`src/rtl/dup_range_n.sv`:
```
// Range generator: walks base, base+step, ... (excluding limit) and emits each element
// repeat_count times over a ready/valid handshake, flagging the final output with _last.
//
// state  | meaning
// -------+------------------------------------------------------------
// S_DONE | idle or finished; _done=1, _valid=0
// S_EMIT | producing outputs; a new one is loaded whenever the slot is free
module dup_range_n #(
   parameter int WIDTH = 32,
   parameter int RW    = 4
) (
   input  logic                    _clock,
   input  logic                    _reset,
   input  logic                    _start,
   input  logic signed [WIDTH-1:0] base,
   input  logic signed [WIDTH-1:0] limit,
   input  logic signed [WIDTH-1:0] step,
   input  logic        [RW-1:0]    repeat_count,
   input  logic                    _ready,
   output logic                    _valid,
   output logic                    _done,
   output logic signed [WIDTH-1:0] _0,
   output logic                    _last
);

   typedef enum logic {S_DONE, S_EMIT} state_t;

   state_t                  state;
   logic signed [WIDTH-1:0] cur_q;
   logic signed [WIDTH-1:0] lim_q;
   logic signed [WIDTH-1:0] step_q;
   logic        [RW-1:0]    rep_q;
   logic        [RW-1:0]    copy_q;

   logic signed [WIDTH:0]   cur_ext;
   logic signed [WIDTH:0]   step_ext;
   logic signed [WIDTH:0]   lim_ext;
   logic signed [WIDTH:0]   sum;
   logic                    sum_ovf;
   logic                    range_end;
   logic        [RW:0]      copy_inc;
   logic                    final_copy;
   logic                    start_bad;
   logic                    slot_free;

   // One extra bit so cur+step never wraps before the bound test sees it.
   assign cur_ext  = {cur_q[WIDTH-1], cur_q};
   assign step_ext = {step_q[WIDTH-1], step_q};
   assign lim_ext  = {lim_q[WIDTH-1], lim_q};
   assign sum      = cur_ext + step_ext;
   assign sum_ovf  = sum[WIDTH] ^ sum[WIDTH-1];

   assign range_end = sum_ovf
                    || (!step_q[WIDTH-1] && (sum >= lim_ext))
                    || ( step_q[WIDTH-1] && (sum <= lim_ext));

   assign copy_inc   = {1'b0, copy_q} + {{RW{1'b0}}, 1'b1};
   assign final_copy = (copy_inc == {1'b0, rep_q});

   assign start_bad = (step == '0) || (repeat_count == '0)
                    || (!step[WIDTH-1] && (base >= limit))
                    || ( step[WIDTH-1] && (base <= limit));

   assign slot_free = !_valid || _ready;

   always_ff @(posedge _clock or negedge _reset) begin
      if (!_reset) begin
         state  <= S_DONE;
         cur_q  <= '0;
         lim_q  <= '0;
         step_q <= '0;
         rep_q  <= '0;
         copy_q <= '0;
         _valid <= 1'b0;
         _done  <= 1'b1;
         _0     <= '0;
         _last  <= 1'b0;
      end else if (_start) begin
         cur_q  <= base;
         lim_q  <= limit;
         step_q <= step;
         rep_q  <= repeat_count;
         copy_q <= '0;
         _valid <= 1'b0;
         _last  <= 1'b0;
         _done  <= 1'b0;
         state  <= start_bad ? S_DONE : S_EMIT;
      end else begin
         case (state)
            S_DONE: begin
               _done  <= 1'b1;
               _valid <= 1'b0;
               _last  <= 1'b0;
            end
            S_EMIT: begin
               if (slot_free) begin
                  if (_valid && _last) begin
                     _valid <= 1'b0;
                     _last  <= 1'b0;
                     _done  <= 1'b1;
                     state  <= S_DONE;
                  end else begin
                     _0     <= cur_q;
                     _valid <= 1'b1;
                     _last  <= final_copy && range_end;
                     if (final_copy) begin
                        copy_q <= '0;
                        cur_q  <= sum[WIDTH-1:0];
                     end else begin
                        copy_q <= copy_inc[RW-1:0];
                     end
                  end
               end
            end
            default: state <= S_DONE;
         endcase
      end
   end

endmodule

```
`config.mk`:
```
export PLATFORM = ihp-sg13g2
export DESIGN_NAME = dup_range_n
export DESIGN_NICKNAME = d
export VERILOG_FILES = /design/src/rtl/dup_range_n.sv
export SDC_FILE = /design/constraint.sdc
export NUM_CORES = 1
export LEC_CHECK = 0
export BUFFER_PORTS_ARGS = -buffer_cell sg13g2_buf_2
export CAP_MARGIN = 5
export CORE_MARGIN = 17
export CORE_UTILIZATION = 54
export DETAILED_ROUTE_END_ITERATION = 12
export PLACE_DENSITY = 0.79
export SLEW_MARGIN = 40
export SYNTH_ARGS = -nofsm -noshare
export SYNTH_HDL_FRONTEND = slang
export SYNTH_SLANG_ARGS = --single-unit
```
`constraint.sdc`:
```
create_clock -name _clock -period 2.3 [get_ports _clock]
set_input_delay 0.23 -clock _clock [delete_from_list [all_inputs] [get_ports _clock]]
set_output_delay 0.23 -clock _clock [all_outputs]
set_load 0.01 [all_outputs]
```
==> flow_results.xml <==
<?xml version="1.0" encoding="UTF-8"?>
<metrics>
  <group name="run_status">
    <metric name="outcome" unit="">finished with violations</metric>
    <metric name="failed_checks" unit="">fanout limit, setup timing</metric>
  </group>
  <group name="critical_path">
    <metric name="cp_top_family" unit="">simple AND/OR/NAND/NOR gates</metric>
    <metric name="worst_ep_required_time" unit="ns">2.55</metric>
    <metric name="timing.critical_path.slowest_cell_delay" unit="ns">0.19</metric>
    <metric name="end_kind" unit="">flop</metric>
    <metric name="critPathCapture" unit="">_last</metric>
    <metric name="worst-r2r-setup-slack" unit="ns">-0.47</metric>
    <metric name="critical_path.startpoint" unit="">step_q[9]</metric>
    <metric name="depth_of_the_critical_timing_path_with_buffers_and_inverters_included" unit="">18</metric>
    <metric name="timing_worst_setup_path_type" unit="">reg2reg</metric>
    <metric name="regToRegStartpoint" unit="">step_q[9]</metric>
    <metric name="worstSetupStartpointType" unit="">flop</metric>
    <metric name="critical_path.cell_chain" unit="">xor2_1, nand3_1, buf_1, o21ai_1, nand2_1, nand4_1, nand4_1, buf_8, o21ai_1, xor2_1, buf_1, xor2_1, nand4_1, nor3_2, o21ai_1, and2_1, mux2_1, nor2_1</metric>
    <metric name="arrival" unit="ns">3.02</metric>
    <metric name="worst_r2r_endpoint" unit="">_last</metric>
    <metric name="timing.critical_path.buf_inv" unit="">3</metric>
    <metric name="critical-path-slowest-cell" unit="">sg13g2_dfrbpq_2</metric>
    <metric name="critical_path_peak_fanout" unit="">8</metric>
    <metric name="rr_worst_depth" unit="">18</metric>
  </group>
  <group name="global_route">
    <metric name="grt_start_max_net_pins" unit="">17</metric>
    <metric name="globalRoute.totalOverflow" unit="">0</metric>
    <metric name="globalRoutemetal2Util" unit="">0.306</metric>
    <metric name="globalRouteTotalUtil" unit="">0.124</metric>
    <metric name="top_usage_layer" unit="">Metal2</metric>
    <metric name="grt_use_metal3" unit="">0.194</metric>
    <metric name="antenna_found_initial" unit="">0</metric>
    <metric name="grt_first_pass_wirelength" unit="mm">71.4</metric>
    <metric name="grt_util_metal4" unit="">0.0100</metric>
    <metric name="number_of_global_route_vias_before_repair" unit="">10604</metric>
  </group>
  <group name="die">
    <metric name="fp.dieW" unit="µm">222</metric>
    <metric name="tap_cells" unit="">0</metric>
    <metric name="initial_utilization" unit="">0.550</metric>
    <metric name="die_y" unit="µm">222</metric>
    <metric name="num_rows" unit="">49</metric>
    <metric name="area_of_the_placeable_core" unit="µm²">34800</metric>
    <metric name="dieArea" unit="µm²">49300</metric>
    <metric name="top_level_ports" unit="">139</metric>
  </group>
  <group name="yosys">
    <metric name="yosys_warnings" unit="">1</metric>
    <metric name="syn-cell-area" unit="µm²">19100</metric>
    <metric name="yosys_register_bits" unit="">140</metric>
    <metric name="netlist_top_cells_area" unit="">sg13g2_dfrbpq_1 (36%), sg13g2_mux2_1 (9.0%), sg13g2_xnor2_1 (7.6%)</metric>
    <metric name="synth.lib_cells_used.distinct" unit="">34</metric>
    <metric name="synth.net_count" unit="">1412</metric>
    <metric name="synthesis.area_per_instance" unit="µm²">14.6</metric>
    <metric name="postSynth.topFlopCell" unit="">sg13g2_dfrbpq_1</metric>
    <metric name="ys_seq_area_frac" unit="">0.359</metric>
    <metric name="syn-instance-count" unit="">1308</metric>
    <metric name="synth_top_area_frac" unit="">0.359</metric>
    <metric name="synthDominantAreaCellType" unit="">sg13g2_dfrbpq_1</metric>
  </group>
  <group name="sta">
    <metric name="max_freq" unit="MHz">361</metric>
    <metric name="hold_viol_final" unit="">0</metric>
    <metric name="final-max-slew-violation-count" unit="">0</metric>
    <metric name="layout_setup_ws" unit="ns">-0.471</metric>
    <metric name="pins_over_their_fanout_limit" unit="">1</metric>
    <metric name="max_slew.worst_pin.slew" unit="ns">0.425</metric>
    <metric name="rsz0062_at_grt" unit="">true</metric>
    <metric name="finClkSkew" unit="ns">0.0277</metric>
    <metric name="post-route-period-util" unit="">1.20</metric>
    <metric name="timing.slew.headroom" unit="">0.830</metric>
    <metric name="final.min_clock_period" unit="ns">2.77</metric>
    <metric name="setup_violations" unit="">1</metric>
  </group>
  <group name="route">
    <metric name="ant_nets" unit="">0</metric>
    <metric name="wl_per_cell" unit="µm">27.3</metric>
    <metric name="wl_metal4" unit="mm">3.58</metric>
    <metric name="drt_first_iter_violations" unit="">872</metric>
    <metric name="wl_metal2" unit="mm">23.7</metric>
    <metric name="drcViolationCount" unit="">0</metric>
    <metric name="drt_wl_total" unit="mm">47.6</metric>
    <metric name="drt_pre_antenna_iters" unit="">4</metric>
    <metric name="routed_vias" unit="">11077</metric>
    <metric name="post_drt_via_cell_ratio" unit="">6.37</metric>
    <metric name="metal3RoutedLength" unit="mm">20.3</metric>
  </group>
  <group name="pwr">
    <metric name="power.share.switching" unit="">0.258</metric>
    <metric name="max-vdd-ir-drop" unit="V">0.0143</metric>
    <metric name="power.share.combinational" unit="">0.262</metric>
    <metric name="p_int" unit="W">0.00697</metric>
    <metric name="power.density" unit="nW/µm²">395</metric>
    <metric name="net-switching-power" unit="W">0.00243</metric>
    <metric name="fraction_of_power_consumed_by_the_clock_network" unit="">0.322</metric>
    <metric name="total_leakage_power" unit="nW">856</metric>
    <metric name="power_frac_seq" unit="">0.416</metric>
  </group>
  <group name="cells_and_area">
    <metric name="area_growth_syn_to_layout" unit="%">24.4</metric>
    <metric name="layout.core_utilization" unit="">0.684</metric>
    <metric name="post_route_cells_drive_above_1_share" unit="">0.152</metric>
    <metric name="antennaDiodeCount" unit="">0</metric>
    <metric name="finalNetCount" unit="">1833</metric>
    <metric name="layout.cells.non_filler" unit="">1740</metric>
  </group>
  <group name="clocking">
    <metric name="clockBufferDepth" unit="">3</metric>
    <metric name="worstSkewPairLatency" unit="ns">0.39</metric>
    <metric name="htree_levels" unit="">5</metric>
    <metric name="numClockSinks" unit="">140</metric>
    <metric name="cts_tree" unit="">built</metric>
    <metric name="clk_pin_slew" unit="ns">0.03</metric>
    <metric name="cts_made_buffers" unit="">49</metric>
    <metric name="root_driver" unit="">sg13g2_buf_8</metric>
  </group>
  <group name="placement">
    <metric name="port_buffers" unit="">138</metric>
    <metric name="place.gp.congestion" unit="">0.496</metric>
    <metric name="dp_hpwl" unit="mm">37.2</metric>
    <metric name="dp.cells" unit="">1630</metric>
  </group>
  <group name="hold_path">
    <metric name="timing.hold.worst.class" unit="">in2reg</metric>
  </group>
  <group name="run">
    <metric name="drv.max_cap_violation_count" unit="">0</metric>
  </group>
</metrics>
synthesized netlist by cell type, types with 5 or more instances:
cell             number
sg13g2_a21o_1        29
sg13g2_a21oi_1       72
sg13g2_a221oi_1      33
sg13g2_a22oi_1       17
sg13g2_and2_1        29
sg13g2_and3_1         5
sg13g2_and4_1         6
sg13g2_buf_1         77
sg13g2_buf_2         27
sg13g2_buf_4          5
sg13g2_dfrbpq_1     140
sg13g2_inv_1         43
sg13g2_mux2_1        95
sg13g2_nand2_1      116
sg13g2_nand2b_1      30
sg13g2_nand3_1       34
sg13g2_nand3b_1       8
sg13g2_nand4_1       27
sg13g2_nor2_1       112
sg13g2_nor2b_1       32
sg13g2_nor3_1        24
sg13g2_nor4_1        23
sg13g2_o21ai_1      128
sg13g2_or2_1         26
sg13g2_or3_1          6
sg13g2_or4_1          5
sg13g2_xnor2_1      100
sg13g2_xor2_1        50
power groups by stage:
stage	registers [W]	clock network, W	logic (W)
after CTS	0.00391	0.00303	0.00236
final	0.00391	0.00303	0.00246
after global placement	0.00391	0	0.00223
after global routing	0.00395	0.00318	0.00267
after floorplan	0.00386	0	0.00150
after detailed placement	0.00392	0	0.00229
worst min path at each step:
stage / slack [ns] / depth (start not counted) / start / to
3_5_place_dp: 0.31 / 1 / _done / _done
2_1_floorplan: 0.29 / 2 / copy_q[3] / copy_q[3]
5_1_grt: 0.0001 / 3 / step[8] / step_q[8]
6_report: 0.04 / 3 / limit[26] / lim_q[26]
4_1_cts: 0.009 / 3 / base[20] / cur_q[20]
3_3_place_gp: 0.30 / 1 / _done / _done
cell families (layout without fill, tap and decap cells):
group                  count (synthesis)  after routing  synth area share
AO/OA/AOI/OAI                        281            281             0.150
buffers and inverters                154            586            0.0629
flip-flops                           140            140             0.359
multiplexers                          95             95            0.0902
AND/OR/NAND/NOR                      488            488             0.223
XOR/XNOR                             150            150             0.114
layout by cell type (no fill, tap or decap), types with 4 or more instances in the layout:
| master | Yosys | layout |
|---|---|---|
| sg13g2_buf_1 | 77 | 299 |
| sg13g2_buf_2 | 27 | 170 |
| sg13g2_o21ai_1 | 128 | 128 |
| sg13g2_dfrbpq_1 | 140 | 124 |
| sg13g2_nand2_1 | 116 | 115 |
| sg13g2_nor2_1 | 112 | 109 |
| sg13g2_xnor2_1 | 100 | 100 |
| sg13g2_mux2_1 | 95 | 95 |
| sg13g2_a21oi_1 | 72 | 67 |
| sg13g2_inv_1 | 43 | 55 |
| sg13g2_xor2_1 | 50 | 50 |
| sg13g2_buf_8 | 0 | 35 |
| sg13g2_nand3_1 | 34 | 34 |
| sg13g2_a221oi_1 | 33 | 33 |
| sg13g2_nor2b_1 | 32 | 30 |
| sg13g2_nand2b_1 | 30 | 29 |
| sg13g2_a21o_1 | 29 | 29 |
| sg13g2_and2_1 | 29 | 28 |
| sg13g2_nand4_1 | 27 | 27 |
| sg13g2_or2_1 | 26 | 26 |
| sg13g2_nor3_1 | 24 | 22 |
| sg13g2_nor4_1 | 23 | 21 |
| sg13g2_a22oi_1 | 17 | 17 |
| sg13g2_buf_16 | 2 | 16 |
| sg13g2_dfrbpq_2 | 0 | 16 |
| sg13g2_dlygate4sd3_1 | 0 | 11 |
| sg13g2_nand3b_1 | 8 | 8 |
| sg13g2_a21oi_2 | 2 | 7 |
| sg13g2_or3_1 | 6 | 6 |
| sg13g2_and4_1 | 6 | 5 |
| sg13g2_or4_1 | 5 | 5 |
| sg13g2_nor3_2 | 2 | 4 |
per-layer routing:
layer	up-vias	share of wire
Metal5	-	0.000021
Metal4	2	0.075
Metal3	520	0.43
Metal2	5078	0.50
Metal1	5477	-
final cells by class:
cell class	instances	area, µm²
multi-input cells	1014	11100
repair buffers	481	3930
inverters	43	234
clock buffers	50	1510
fillers	1664	11000
flip-flops and latches	140	6890
clock inverters	12	65.3
repair_timing:
| action | 4_1_cts | 5_1_grt |
|---|---|---|
| gates resized for setup | 15 | 28 |
| setup buffers | 22 | 20 |
| hold endpoints to repair | 0 | 11 |
| hold buffers | 0 | 11 |
| pin swaps | 34 | 21 |
| endpoints found under the setup margin | 2 | 6 |
worst register-to-register path: stages (launching register included):
cell and delay (ns):
sg13g2_dfrbpq_2 0.19, sg13g2_xor2_1 0.19, sg13g2_nand3_1 0.19, sg13g2_buf_1 0.11
sg13g2_o21ai_1 0.17, sg13g2_nand2_1 0.14, sg13g2_nand4_1 0.07, sg13g2_nand4_1 0.18
sg13g2_buf_8 0.14, sg13g2_o21ai_1 0.16, sg13g2_xor2_1 0.17, sg13g2_buf_1 0.10
sg13g2_xor2_1 0.11, sg13g2_nand4_1 0.17, sg13g2_nor3_2 0.17, sg13g2_o21ai_1 0.10
sg13g2_and2_1 0.10, sg13g2_mux2_1 0.12, sg13g2_nor2_1 0.05
flip-flops by register name, indices dropped and copies added (netlist names):
register	cells
_last	1
rep_q	4
_done	1
lim_q	32
step_q	32
state	1
_0	32
_valid	1
cur_q	32
copy_q	4
through the flow:
step                      worst slack, ns  setup TNS, ns  total power, W  instance area (µm²)  hold WS (ns)
final                              -0.471         -0.471         0.00940                23800        0.0397
after CTS                          -0.332         -0.332         0.00929                23400       0.00927
after detailed placement           -0.347         -0.380         0.00621                21600         0.306
after global routing               -0.650         -0.787         0.00979                23800      0.000102
after global placement             -0.261         -0.264         0.00614                21600         0.302
after floorplan                    -0.186         -0.186         0.00536                19100         0.290
Note: power is estimated with default switching activity, not from simulation.
